[src/rtl/cp0_pkg.sv]
// CP0 interrupt-unit shared definitions: register numbers, field positions,
// exception codes and the default handler address.
package cp0_pkg;

  localparam logic [4:0]  REG_STATUS = 5'd12;
  localparam logic [4:0]  REG_CAUSE  = 5'd13;
  localparam logic [4:0]  REG_EPC    = 5'd14;

  localparam int          BIT_IE     = 0;
  localparam int          BIT_EXL    = 1;
  localparam int          IM_LO      = 8;

  localparam logic [4:0]  EXC_INT    = 5'd0;
  localparam logic [31:0] HANDLER_BASE_DEF = 32'h8000_0180;
  localparam logic [31:0] EPC_MASK   = 32'hFFFF_FFFC;

  typedef struct packed {
    logic [7:0] im;
    logic       exl;
    logic       ie;
  } status_t;

  function automatic logic [31:0] status_word(status_t s);
    return {16'h0, s.im, 6'h0, s.exl, s.ie};
  endfunction

endpackage

[src/rtl/interrupt_unit_if.sv]
// CP0 access bus between the pipeline (master) and the interrupt unit (slave).
interface interrupt_unit_if #(
  parameter int NUM_LINES = 8
);
  logic [NUM_LINES-1:0] interrupt_lines;
  logic [4:0]           rd_regnum;
  logic [31:0]          rd_data;
  logic [4:0]           wr_regnum;
  logic [31:0]          wr_data;
  logic                 MTC0;
  logic                 ERET;
  logic                 stall;
  logic [31:0]          next_pc;
  logic                 takenInterrupt;
  logic [31:0]          handler_pc;
  logic [31:0]          EPC;

  modport master (
    output interrupt_lines, rd_regnum, wr_regnum, wr_data, MTC0, ERET, stall, next_pc,
    input  rd_data, takenInterrupt, handler_pc, EPC
  );

  modport slave (
    input  interrupt_lines, rd_regnum, wr_regnum, wr_data, MTC0, ERET, stall, next_pc,
    output rd_data, takenInterrupt, handler_pc, EPC
  );
endinterface

[src/rtl/intr_prio_enc.sv]
// Lowest-index-wins priority encoder over the pending, unmasked lines.
module intr_prio_enc #(
  parameter int NUM_LINES = 8
) (
  input  logic [NUM_LINES-1:0] i_req,
  output logic                 o_valid,
  output logic [2:0]           o_idx
);
  always_comb begin
    o_idx = 3'd0;
    for (int i = NUM_LINES - 1; i >= 0; i--)
      if (i_req[i]) o_idx = i[2:0];
  end

  assign o_valid = |i_req;
endmodule

[src/rtl/interrupt_unit.sv]
// CP0 interrupt unit: Status/Cause/EPC, line sampling, accept and ERET.
// Define INTR_VECTOR_EN to vector handler_pc by the highest-priority pending line.
module interrupt_unit
  import cp0_pkg::*;
#(
  parameter int          NUM_LINES    = 8,
  parameter logic [31:0] HANDLER_BASE = HANDLER_BASE_DEF
) (
  input  logic             clock,
  input  logic             reset,
  interrupt_unit_if.slave  bus
);
  logic [NUM_LINES-1:0] r_ip_q;
  status_t              r_status;
  logic [31:0]          r_epc;
  logic [4:0]           r_exccode;

  logic [7:0]  w_ip8;
  logic [7:0]  w_req8;
  logic        w_pending;
  logic        w_taken;

  always_comb begin
    w_ip8 = '0;
    w_ip8[NUM_LINES-1:0] = r_ip_q;
  end

  assign w_req8    = w_ip8 & r_status.im;
  assign w_pending = |w_req8;
  assign w_taken   = r_status.ie & ~r_status.exl & w_pending & ~bus.stall;

  // An accepted interrupt squashes this cycle's ERET/MTC0; they re-execute from EPC.
  always_ff @(posedge clock or negedge reset) begin
    if (!reset) begin
      r_ip_q    <= '0;
      r_status  <= '0;
      r_epc     <= '0;
      r_exccode <= '0;
    end else begin
      r_ip_q <= bus.interrupt_lines;
      if (w_taken) begin
        r_status.exl <= 1'b1;
        r_epc        <= bus.next_pc & EPC_MASK;
        r_exccode    <= EXC_INT;
      end else begin
        if (bus.ERET) r_status.exl <= 1'b0;
        if (bus.MTC0) begin
          case (bus.wr_regnum)
            REG_STATUS: begin
              r_status.ie  <= bus.wr_data[BIT_IE];
              r_status.exl <= bus.wr_data[BIT_EXL] & ~bus.ERET;
              r_status.im  <= bus.wr_data[IM_LO +: 8];
            end
            REG_EPC: r_epc <= bus.wr_data & EPC_MASK;
            default: ;
          endcase
        end
      end
    end
  end

  always_comb begin
    case (bus.rd_regnum)
      REG_STATUS: bus.rd_data = status_word(r_status);
      REG_CAUSE:  bus.rd_data = {16'h0, w_ip8, 1'b0, r_exccode, 2'b00};
      REG_EPC:    bus.rd_data = r_epc;
      default:    bus.rd_data = '0;
    endcase
  end

  assign bus.takenInterrupt = w_taken;
  assign bus.EPC            = r_epc;

`ifdef INTR_VECTOR_EN
  logic       w_vld;
  logic [2:0] w_idx;

  intr_prio_enc #(.NUM_LINES(NUM_LINES)) u_prio (
    .i_req   (w_req8[NUM_LINES-1:0]),
    .o_valid (w_vld),
    .o_idx   (w_idx)
  );

  assign bus.handler_pc = w_vld ? HANDLER_BASE + {24'h0, w_idx, 5'h0} : HANDLER_BASE;
`else
  assign bus.handler_pc = HANDLER_BASE;
`endif

endmodule

[src/flat_wrapper.sv]
// flat-port wrapper written by rule: the top's interface ports become plain ports
module interrupt_unit_flat import cp0_pkg::*;
#(
  parameter int          NUM_LINES    = 8,
  parameter logic [31:0] HANDLER_BASE = HANDLER_BASE_DEF
)
  (clock, reset, bus_interrupt_lines, bus_rd_regnum, bus_wr_regnum, bus_wr_data, bus_MTC0, bus_ERET, bus_stall, bus_next_pc, bus_rd_data, bus_takenInterrupt, bus_handler_pc, bus_EPC);
  interrupt_unit_if #(.NUM_LINES(NUM_LINES)) bus_i ();
  input  logic clock;
  input  logic reset;
  input wire logic [$bits(bus_i.interrupt_lines)-1:0] bus_interrupt_lines;
  input wire logic [$bits(bus_i.rd_regnum)-1:0] bus_rd_regnum;
  input wire logic [$bits(bus_i.wr_regnum)-1:0] bus_wr_regnum;
  input wire logic [$bits(bus_i.wr_data)-1:0] bus_wr_data;
  input wire logic [$bits(bus_i.MTC0)-1:0] bus_MTC0;
  input wire logic [$bits(bus_i.ERET)-1:0] bus_ERET;
  input wire logic [$bits(bus_i.stall)-1:0] bus_stall;
  input wire logic [$bits(bus_i.next_pc)-1:0] bus_next_pc;
  output wire logic [$bits(bus_i.rd_data)-1:0] bus_rd_data;
  output wire logic [$bits(bus_i.takenInterrupt)-1:0] bus_takenInterrupt;
  output wire logic [$bits(bus_i.handler_pc)-1:0] bus_handler_pc;
  output wire logic [$bits(bus_i.EPC)-1:0] bus_EPC;
  assign bus_i.interrupt_lines = bus_interrupt_lines;
  assign bus_i.rd_regnum = bus_rd_regnum;
  assign bus_i.wr_regnum = bus_wr_regnum;
  assign bus_i.wr_data = bus_wr_data;
  assign bus_i.MTC0 = bus_MTC0;
  assign bus_i.ERET = bus_ERET;
  assign bus_i.stall = bus_stall;
  assign bus_i.next_pc = bus_next_pc;
  assign bus_rd_data = bus_i.rd_data;
  assign bus_takenInterrupt = bus_i.takenInterrupt;
  assign bus_handler_pc = bus_i.handler_pc;
  assign bus_EPC = bus_i.EPC;
  interrupt_unit #(.NUM_LINES(NUM_LINES), .HANDLER_BASE(HANDLER_BASE)) u_core (.clock(clock), .reset(reset), .bus(bus_i));
endmodule
[config.mk]
export PLATFORM = asap7
export DESIGN_NAME = interrupt_unit_flat
export DESIGN_NICKNAME = d
export VERILOG_FILES = /design/src/rtl/cp0_pkg.sv /design/src/rtl/interrupt_unit_if.sv /design/src/rtl/intr_prio_enc.sv /design/src/rtl/interrupt_unit.sv /design/src/flat_wrapper.sv
export SDC_FILE = /design/constraint.sdc
export NUM_CORES = 1
export LEC_CHECK = 0
export ABC_AREA = 1
export BUFFER_PORTS_ARGS = -buffer_cell BUFx4_ASAP7_75t_R
export CAP_MARGIN = 15
export CORE_MARGIN = 1.2
export CORE_UTILIZATION = 40
export CORNER = BC
export CTS_BUF_LIST = BUFx4_ASAP7_75t_R
export DETAILED_ROUTE_END_ITERATION = 7
export PLACE_DENSITY = 0.7
export SYNTH_ARGS = -nofsm -noshare
export SYNTH_HDL_FRONTEND = slang
export SYNTH_HIERARCHICAL = 1
export SYNTH_MINIMUM_KEEP_SIZE = 0
export SYNTH_SLANG_ARGS = --single-unit
[constraint.sdc]
# times in ps, capacitances in fF
create_clock -name clock -period 156 [get_ports clock]
set_input_delay 31.2 -clock clock [delete_from_list [all_inputs] [get_ports clock]]
set_output_delay 31.2 -clock clock [all_outputs]
set_load 3 [all_outputs]
==> results of run 1 <==
-- sequential cells by signal, summed over array words and instances (netlist names) --
| name | cells |
|---|---|
| u_core/r_status | 10 |
| u_core/bus.EPC | 30 |
| u_core/r_ip_q | 8 |
-- cell families (layout without fill, tap and decap cells) --
family,count (synthesis),count (layout),synth area share
and+or+nand+nor,291,292,0.564
buffers and inverters,145,353,0.141
DFF,48,48,0.278
AOI/OAI and AO/OA,8,8,0.0156
other,2,82,0.00134
-- layout make-up --
class,instances,area (sq um),share of cell area
multi-input cells,300,40.8,0.405
repair buffers,260,30.1,0.299
flip-flops and latches,48,18.2,0.181
inverters,85,4.61,0.0458
tie cells,82,3.59,0.0356
well taps,92,2.68,0.0266
clock buffers,6,0.612,0.00608
clock inverters,2,0.131,0.00130
-- stage by stage --
stage / hold slack, ps / setup TNS [ps] / power (W) / setup slack, ps / cell area (sq um)
2_1_floorplan: 14.3 / -400 / 0.00181 / -12.0 / 69.0
3_5_place_dp: 37.6 / -1733 / 0.00227 / -31.5 / 85.4
6_report: -1.18 / -2181 / 0.00299 / -49.6 / 101
4_1_cts: 0.129 / -2000 / 0.00280 / -51.9 / 97.0
3_3_place_gp: 37.6 / -1608 / 0.00226 / -29.7 / 85.4
5_1_grt: 0.163 / -2539 / 0.00309 / -55.5 / 101
-- worst paths after layout --
path | cells past startpoint | slack [ps] | to | startpoint
worst max-delay path | 6 | -50 | bus_takenInterrupt | u_core/r_ip_q[4]
worst min-delay path | 1 | -1 | u_core/r_ip_q[0] | reset
worst max register to register | 10 | -44 | u_core/bus.EPC[3] | u_core/r_status[4]
worst min register to register | 3 | 57 | u_core/bus.EPC[30] | u_core/bus.EPC[30]
max in group asynchronous | 1 | 130 | u_core/bus.EPC[24] | reset
min in group clock | 3 | 2 | u_core/r_status[1] | bus_wr_data[1]
-- layer usage --
metal  share of wire  vias to the layer above
M1                 -                     1921
M2              0.34                     2551
M3              0.50                      294
M4             0.097                      111
M5             0.063                        0
M6                 0                        0
M7                 0                        -
-- cells in the mapped netlist, types with 2 or more instances --
cell type / count
AND2x2: 24
INVx2: 2
OAI22x1: 4
OAI21x1: 2
DFFASRHQNx1: 48
NAND2x1: 75
BUFx12f: 3
NOR2x2: 3
NAND3x1: 77
BUFx3: 6
BUFx2: 46
BUFx6f: 5
NOR2x1: 13
NAND2x2: 92
AND3x1: 3
INVx1: 82
-- repair_timing --
action,in CTS,in global routing
pin swaps,51,26
resized for setup,184,36
setup endpoints to repair,98,100
gates cloned,7,0
hold buffers,12,4
setup buffers,33,26
hold endpoints to repair,8,4
-- where the power goes --
group | internal (W) | switching, W | leakage [nW]
registers | 0.000670 | 0.0000988 | 5.54
clock network | 0.0000980 | 0.000156 | 0.538
logic | 0.000973 | 0.000994 | 67.1
==> impl_metrics.json, run 1 <==
{
  "synth.distinct_cells": 25,
  "synth.top_cell.area_share": 0.278,
  "finalNetCount": 869,
  "setup_viol": 75,
  "synthCells": 494,
  "fin_cells": 875,
  "violations": "hold timing, setup timing",
  "routed_wl_um": 1580,
  "layout-drive-gt1-share": 0.573,
  "drv_slew": 0,
  "vias_per_cell": 5.57,
  "dpl.hpwl_um": 1210,
  "syn_area_per_cell_sq_um": 0.133,
  "finalWeightedCongestion": 0.559,
  "synth.yosys.seq_area_share": 0.278,
  "wire_per_inst_um": 1.81,
  "path_class": "register to output pin",
  "skew_ps": 3.23,
  "cp_common_cell": "BUFx6f",
  "synth.largest_area_cell": "DFFASRHQNx1",
  "max_cap_viol_count": 0,
  "rows": 46,
  "fin_util": 0.636,
  "m2_length_um": 530,
  "dieWidth_um": 15.2,
  "syn_area_sq_um": 65.5,
  "rsz0062_at_grt": "yes",
  "drtIter0Drc": 119,
  "ir_drop_uv": 7840,
  "drtAntennaViolNets": 0,
  "async_flop_share": 1.00,
  "cp-start-kind": "register",
  "powerDensity_nw_per_um2": 29700,
  "synth_warnings": 33,
  "slowest_delay_ps": 46,
  "grt_pass1_vias": 4991,
  "slowest_stage": "DFFASRHQNx1",
  "use_m3": 0.171,
  "clock-sinks": 48,
  "grt_pass1_wl_um": 2440,
  "grt_use_total": 0.0831,
  "whs_ps": -1.18,
  "vias": 4877,
  "grt_start_max_net_pins": 49,
  "dpl.cell_count": 786,
  "synth-seq-cells": 48,
  "top_usage_layer": "M3",
  "htreeDepth": 2,
  "crit_family": "flip-flops",
  "maxSlewHeadroom": 0.656,
  "worstPathArrival_ps": 174,
  "period_minus_slack_ps": 206,
  "antenna_cells": 0,
  "required_ps": 125,
  "dieArea_sq_um": 231,
  "fill_cells": 745,
  "start_util": 0.414,
  "cts_tree": "done",
  "ys_top_cells_by_area": "DFFASRHQNx1 (28%), NAND2x2 (20%), NAND3x1 (19%), NAND2x1 (10%), INVx1 (5.5%)",
  "critPathBufInv": 3,
  "clock_path_buffers": 2,
  "use_m2": 0.166,
  "finalHoldViolCount": 3,
  "syn_to_final_growth_pct": 53.8,
  "fin_crit_sh": 1.32,
  "io_buffer_count": 147,
  "finalWorstSetupSlack_ps": -49.6,
  "crit_chain": "BUFx3, OAI22x1, NOR2x1, AOI21x1, BUFx6f, BUFx6f",
  "ioPinCount": 184,
  "worstPathMaxFanout": 2,
  "worst_pin_slew_ps": 110,
  "power_leakage_nw": 73.2,
  "ys.flop_type": "DFFASRHQNx1",
  "clock_latency_ps": 45,
  "final_cell_mix": "NAND2x2 (98), BUFx4 (86), NAND3x1 (72)",
  "die_h_um": 15.2,
  "min_path_type": "input pin to asynchronous set/reset pin",
  "max_freq_mhz": 4860,
  "drc": 0,
  "wl_m4_um": 154,
  "overflow": 0,
  "root_buffer": "BUFx4",
  "numCtsBuffers": 5,
  "status": "complete, but fails checks",
  "drt_pass1_iterations": 6,
  "core_area_sq_um": 158,
  "dr_wl_m3_um": 797,
  "final_common_cell": "NAND2x2",
  "end_kind": "output pin",
  "path_clk_slew_ps": 21,
  "grt_use_m4": 0.0342
}
No activity file was read; power rests on OpenSTA's default activity.
==> run 2: changes to the inputs <==
Settings changed: GPL_TIMING_DRIVEN from default to 0, SETUP_SLACK_MARGIN from default to 20.0.
==> run 2 against run 1 <==
  * The run ends with setup timing unresolved
  * Via count up 3.1%
  * Clock power down 8.3%
  * Largest power group unchanged
  * Count of clock-buffer cells in the layout fell by 1
  * Largest cell class unchanged
  * Final cell count grew 4.9%
  * Final area rose by 10%
  * Sequential cell count unchanged
==> impl_metrics.json, run 2 (synthesis results as in run 1) <==
{
  "rr_endpoint": "u_core/bus.EPC[17]",
  "max_cap_viol_count": 0,
  "path_clk_slew_ps": 20,
  "grt_start_max_net_pins": 49,
  "wl_m4_um": 162,
  "drtAntennaViolNets": 0,
  "crit_chain": "BUFx3, NOR2x2, NOR2x1, NAND2x1, OAI21x1, BUFx6f, BUFx6f, BUFx12f, NAND2x2, NAND2x2, NAND2x2",
  "whs_ps": 1.87,
  "required_ps": 187,
  "drc": 0,
  "start_util": 0.414,
  "finalNetCount": 913,
  "finalHoldViolCount": 0,
  "grt_use_total": 0.0941,
  "final_area_sq_um": 111,
  "core_area_sq_um": 158,
  "final_common_cell": "NAND2x2",
  "overflow": 0,
  "hold_path_end": "u_core/r_ip_q[5]",
  "placed_area_sq_um": 89.2,
  "grt_pass1_vias": 5290,
  "die_h_um": 15.2,
  "worst_pin_slew_ps": 102,
  "critPathBufInv": 4,
  "min_from": "bus_interrupt_lines[5]",
  "clock_latency_ps": 44,
  "final.setup.tns_ps": -2489,
  "finalWeightedCongestion": 0.554,
  "dp_slack_ps": -41.6,
  "dieArea_sq_um": 231,
  "dieWidth_um": 15.2,
  "routed_wl_um": 1750,
  "root_buffer": "BUFx4",
  "final_cell_mix": "NAND2x2 (110), BUFx6f (88), BUFx4 (83)",
  "reg2reg_slack_ps": -47,
  "cts_tree": "done",
  "fin_crit_sh": 1.30,
  "antenna_cells": 0,
  "wire_per_inst_um": 1.91,
  "rsz0062_at_grt": "yes",
  "ir_drop_uv": 7400,
  "fill_cells": 729,
  "path_class": "register to register",
  "numCtsBuffers": 5,
  "cp-start-kind": "register",
  "vias_per_cell": 5.48,
  "setup_viol": 77,
  "top_layer": "M5",
  "min_path_type": "input pin to register",
  "powerDensity_nw_per_um2": 29500,
  "largest_reg_flops": 30,
  "slowest_delay_ps": 51,
  "layout-drive-gt1-share": 0.646,
  "timing.rr.start": "u_core/r_ip_q[6]",
  "drtIter0Drc": 57,
  "maxSlewHeadroom": 0.680,
  "dpl.hpwl_um": 1240,
  "power_leakage_nw": 86.1,
  "max_freq_mhz": 4930,
  "m2_length_um": 564,
  "worstPathArrival_ps": 234,
  "finalWorstSetupSlack_ps": -46.8,
  "rr_worst_depth": 11,
  "drt_pass1_iterations": 4,
  "ioPinCount": 184,
  "status": "complete, but fails checks",
  "crit_family": "buffers and inverters",
  "whs_path_depth": 2,
  "grt_pass1_wl_um": 2730,
  "clock_path_buffers": 2,
  "period_minus_slack_ps": 203,
  "violations": "setup timing",
  "rows": 46,
  "slowest_stage": "DFFASRHQNx1",
  "dr_wl_m3_um": 919,
  "end_kind": "register",
  "io_buffer_count": 146,
  "syn_to_final_growth_pct": 69.9,
  "clock-sinks": 48,
  "htreeDepth": 2,
  "drv_slew": 0,
  "vias": 5028,
  "skew_ps": 2.62,
  "worstPathMaxFanout": 5,
  "cp_common_cell": "NAND2x2"
}
## run 2: cell count changes in the layout (fill, tap and decap cells not counted), moves of 8 or more
cell     change
BUFx12f      +8
NAND3x1     -30
NAND2x1     -12
BUFx6f      +40
NAND2x2     +12
NAND3x2     +30
BUFx4f      -37
BUFx2       +38
## run 2: how the worst max path moves through the flow
stage,from,endpoint,slack (ps),cells after the start
floorplan,u_core/r_status[3],u_core/bus.EPC[10],-12,9
global placement,bus_rd_regnum[1],bus_rd_data[12],-40,8
detailed placement,bus_rd_regnum[1],bus_rd_data[13],-42,8
CTS,u_core/r_ip_q[1],bus_takenInterrupt,-49,5
global route,u_core/r_ip_q[7],bus_takenInterrupt,-53,5
finish,u_core/r_ip_q[6],u_core/bus.EPC[17],-47,11
## run 2: metrics by stage
step	total power, W	instances	utilization
global placement	0.00228	812	0.563
floorplan	0.00183	574	-
global route	0.00339	918	0.703
detailed placement	0.00229	812	0.563
CTS	0.00320	902	0.685
finish	0.00329	918	0.703
## run 2: cell type report
| cell class | count | area [sq um] | area share |
|---|---|---|---|
| multi-input cells | 300 | 45.4 | 0.408 |
| repair buffers | 244 | 29.5 | 0.265 |
| flip-flops and latches | 48 | 18.2 | 0.164 |
| plain buffers | 60 | 6.52 | 0.0586 |
| inverters | 85 | 4.69 | 0.0422 |
| tie cells | 82 | 3.59 | 0.0322 |
| well taps | 92 | 2.68 | 0.0241 |
| clock buffers | 5 | 0.510 | 0.00459 |
| clock inverters | 2 | 0.117 | 0.00105 |
## run 2: repair_timing
item,4_1_cts,5_1_grt
cloned,13,0
resized for setup,283,18
setup buffers,62,11
hold endpoints to repair,8,8
setup endpoints to repair,103,103
pin swaps,63,35
hold buffers,8,5
## run 2: power by group
part | total (W) | switching [W] | internal, W | leakage [nW]
clock network | 0.000233 | 0.000152 | 0.0000819 | 0.446
registers | 0.000770 | 0.000100 | 0.000669 | 5.54
logic | 0.00228 | 0.00111 | 0.00117 | 80.1
total | 0.00329 | 0.00136 | 0.00192 | 86.1
## run 2: layer usage
metal,track usage,vias up
M4,0.0385,110
M7,0,-
M5,0.0326,0
M6,0,0
M3,0.206,304
M2,0.178,2631
M1,-,1983
==> run 3: changes to the inputs <==
Settings changed: CORE_UTILIZATION 40 to 48, PLACE_DENSITY 0.7 to 0.8, SYNTH_HIERARCHICAL 1 to default, SYNTH_MINIMUM_KEEP_SIZE 0 to default.
==> run 3 against run 2 <==
  * The flow still finishes with violations (setup timing)
  * First-iteration DRC count is 12% lower
  * Sequential cell count stayed put
  * Final cell count is 1.6% lower
  * Sequential power is 0.6% higher
  * Die area is 13% lower
  * Sequential share of layout area is 0.91 points higher
  * Core utilization is 7.2 points higher
  * Combinational power is 8% lower
  * Critical path depth is 1 lower
  * Register-to-register slack hardly changed
  * Power is 4.5% lower
==> impl_metrics.json, run 3 <==
{
  "core_area_sq_um": 136,
  "maxSlewHeadroom": 0.709,
  "grt_pass1_vias": 5173,
  "ys_top_cells_by_area": "DFFASRHQNx1 (27%), NAND2x2 (20%), NAND3x1 (18%), NAND2x1 (9.8%), INVx1 (5.0%)",
  "cp_common_cell": "NAND2x2",
  "dp_slack_ps": -41.1,
  "syn_area_sq_um": 66.8,
  "drc": 0,
  "io_buffer_count": 147,
  "final.setup.tns_ps": -2340,
  "synth.top_cell.area_share": 0.272,
  "root_buffer": "BUFx4",
  "ys.flop_type": "DFFASRHQNx1",
  "cp-start-kind": "register",
  "synth.yosys.seq_area_share": 0.272,
  "skew_ps": 3.30,
  "finalWorstSetupSlack_ps": -47.9,
  "clock_latency_ps": 45,
  "finalHoldViolCount": 0,
  "drtAntennaViolNets": 0,
  "synth_most_common_cell": "NAND2x2",
  "grt_start_max_net_pins": 49,
  "syn_area_per_cell_sq_um": 0.134,
  "finalNetCount": 903,
  "min_path_type": "input pin to register",
  "ir_drop_uv": 12100,
  "worstPathMaxFanout": 8,
  "dieArea_sq_um": 202,
  "violations": "setup timing",
  "fin_cells": 903,
  "vias": 5061,
  "end_kind": "register",
  "slowest_stage": "DFFASRHQNx1",
  "drtIter0Drc": 50,
  "final_common_cell": "NAND2x2",
  "drv_slew": 0,
  "synth.top_cells.by_count": "NAND2x2 (93), NAND3x1 (77), INVx1 (76)",
  "power_leakage_nw": 77.9,
  "grt_pass1_wl_um": 2590,
  "max_cap_viol_count": 0,
  "status": "complete, but fails checks",
  "numCtsBuffers": 5,
  "drt_pass1_iterations": 4,
  "routed_wl_um": 1700,
  "period_minus_slack_ps": 204,
  "powerDensity_nw_per_um2": 29800,
  "path_class": "register to register",
  "syn_to_final_growth_pct": 57.7,
  "clock_path_buffers": 2,
  "synth.largest_area_cell": "DFFASRHQNx1",
  "clock-sinks": 48,
  "path_clk_slew_ps": 22,
  "antenna_cells": 0,
  "vias_per_cell": 5.60,
  "overflow": 0,
  "ioPinCount": 184,
  "synth.distinct_cells": 24,
  "grt_use_total": 0.104,
  "whs_ps": 5.07,
  "max_freq_mhz": 4900,
  "largest_reg_flops": 30,
  "synthCells": 498,
  "async_flop_share": 1.00,
  "dieWidth_um": 14.2,
  "finalWeightedCongestion": 0.563,
  "dpl.cell_count": 811,
  "setup_viol": 77,
  "start_util": 0.491,
  "htreeDepth": 2,
  "rsz0062_at_grt": "yes",
  "worst_pin_slew_ps": 93.2,
  "dpl.hpwl_um": 1240,
  "layout-drive-gt1-share": 0.605,
  "slowest_delay_ps": 53,
  "wire_per_inst_um": 1.88,
  "synth-seq-cells": 48,
  "rows": 43,
  "die_h_um": 14.2,
  "final_cell_mix": "NAND2x2 (110), BUFx4 (85), BUFx6f (75)",
  "worstPathArrival_ps": 235,
  "fin_crit_sh": 1.31,
  "cts_tree": "done",
  "synth_warnings": 1,
  "crit_chain": "BUFx3, NOR2x1, NOR2x1, NAND2x1, OAI21x1, BUFx12, BUFx12f, NAND2x2, NAND2x2, NAND2x2",
  "required_ps": 187
}
-- run 3: cell types whose count changed after synthesis, moves of 2 or more --
cell | previous run | this run
NOR2x2 | 3 | 1
BUFx3 | 6 | 3
BUFx5 | 0 | 2
INVx1 | 82 | 76
BUFx2 | 46 | 42
AND2x2 | 24 | 26
BUFx12f | 3 | 5
INVx2 | 2 | 12
BUFx16f | 0 | 3
-- run 3: timing repair --
| action | in CTS | in global routing |
|---|---|---|
| gates resized for setup | 202 | 24 |
| hold endpoints to repair | 10 | 0 |
| hold buffers | 17 | 0 |
| pin swaps | 25 | 20 |
| setup buffers | 42 | 17 |
| setup endpoints to repair | 103 | 103 |
| gates cloned | 8 | 0 |
-- run 3: logic make-up after synthesis --
group                  count (synthesis)  share of synthesized area
and+or+nand+nor                      292                      0.552
buffers and inverters                148                      0.158
DFF                                   48                      0.272
AOI/OAI and AO/OA                      8                     0.0157
other                                  2                    0.00131
-- run 3: where the power goes --
group,total (W),switching (W),internal [W]
clock network,0.000263,0.000172,0.0000906
logic,0.00210,0.00102,0.00108
registers,0.000775,0.000106,0.000669
total,0.00314,0.00130,0.00184
-- run 3: per-layer routing --
metal / global-route usage / wire length (um) / up-vias
M1: - / - / 1988
M2: 0.206 / 527 / 2617
M3: 0.210 / 829 / 335
M4: 0.0421 / 191 / 119
M5: 0.0507 / 148 / 2
M6: 0 / 0 / 0
M7: 0 / 0 / -
-- run 3: worst max-delay path: cells and delay by family, from the launching register on --
family | cells | cell delay (ps)
buffers and inverters | 3 | 62
and+or+nand+nor | 6 | 55
DFF | 1 | 53
AOI/OAI and AO/OA | 1 | 13
-- run 3: area by class of cell --
type                    instances  area, sq um
well taps                      86         2.51
clock inverters                 3        0.262
fillers                       597         30.7
tie cells                      82         3.59
repair buffers                230         26.5
inverters                      88         4.68
flip-flops and latches         48         18.2
plain buffers                  60         7.33
multi-input cells             301         41.8
clock buffers                   5        0.510
-- run 3: metrics by stage --
step	area [sq um]	utilization	total power (W)
floorplan	73.1	-	0.00186
global placement	90.6	0.666	0.00230
detailed placement	90.6	0.666	0.00233
CTS	103	0.757	0.00302
global route	105	0.774	0.00323
finish	105	0.774	0.00314
-- run 3: path summary, 6_finish.rpt --
check	from	cells after the start	slack, ps	endpoint
min in group asynchronous	reset	2	7	u_core.bus.EPC[26]
worst min register to register	u_core.bus.EPC[9]	3	58	u_core.bus.EPC[9]
worst max-delay path	u_core.r_status[4]	10	-48	u_core.bus.EPC[16]
worst max register to register	u_core.r_status[4]	10	-48	u_core.bus.EPC[16]
max in group asynchronous	reset	2	123	u_core.r_status[7]
worst min-delay path	bus_ERET	4	5	u_core.r_status[1]
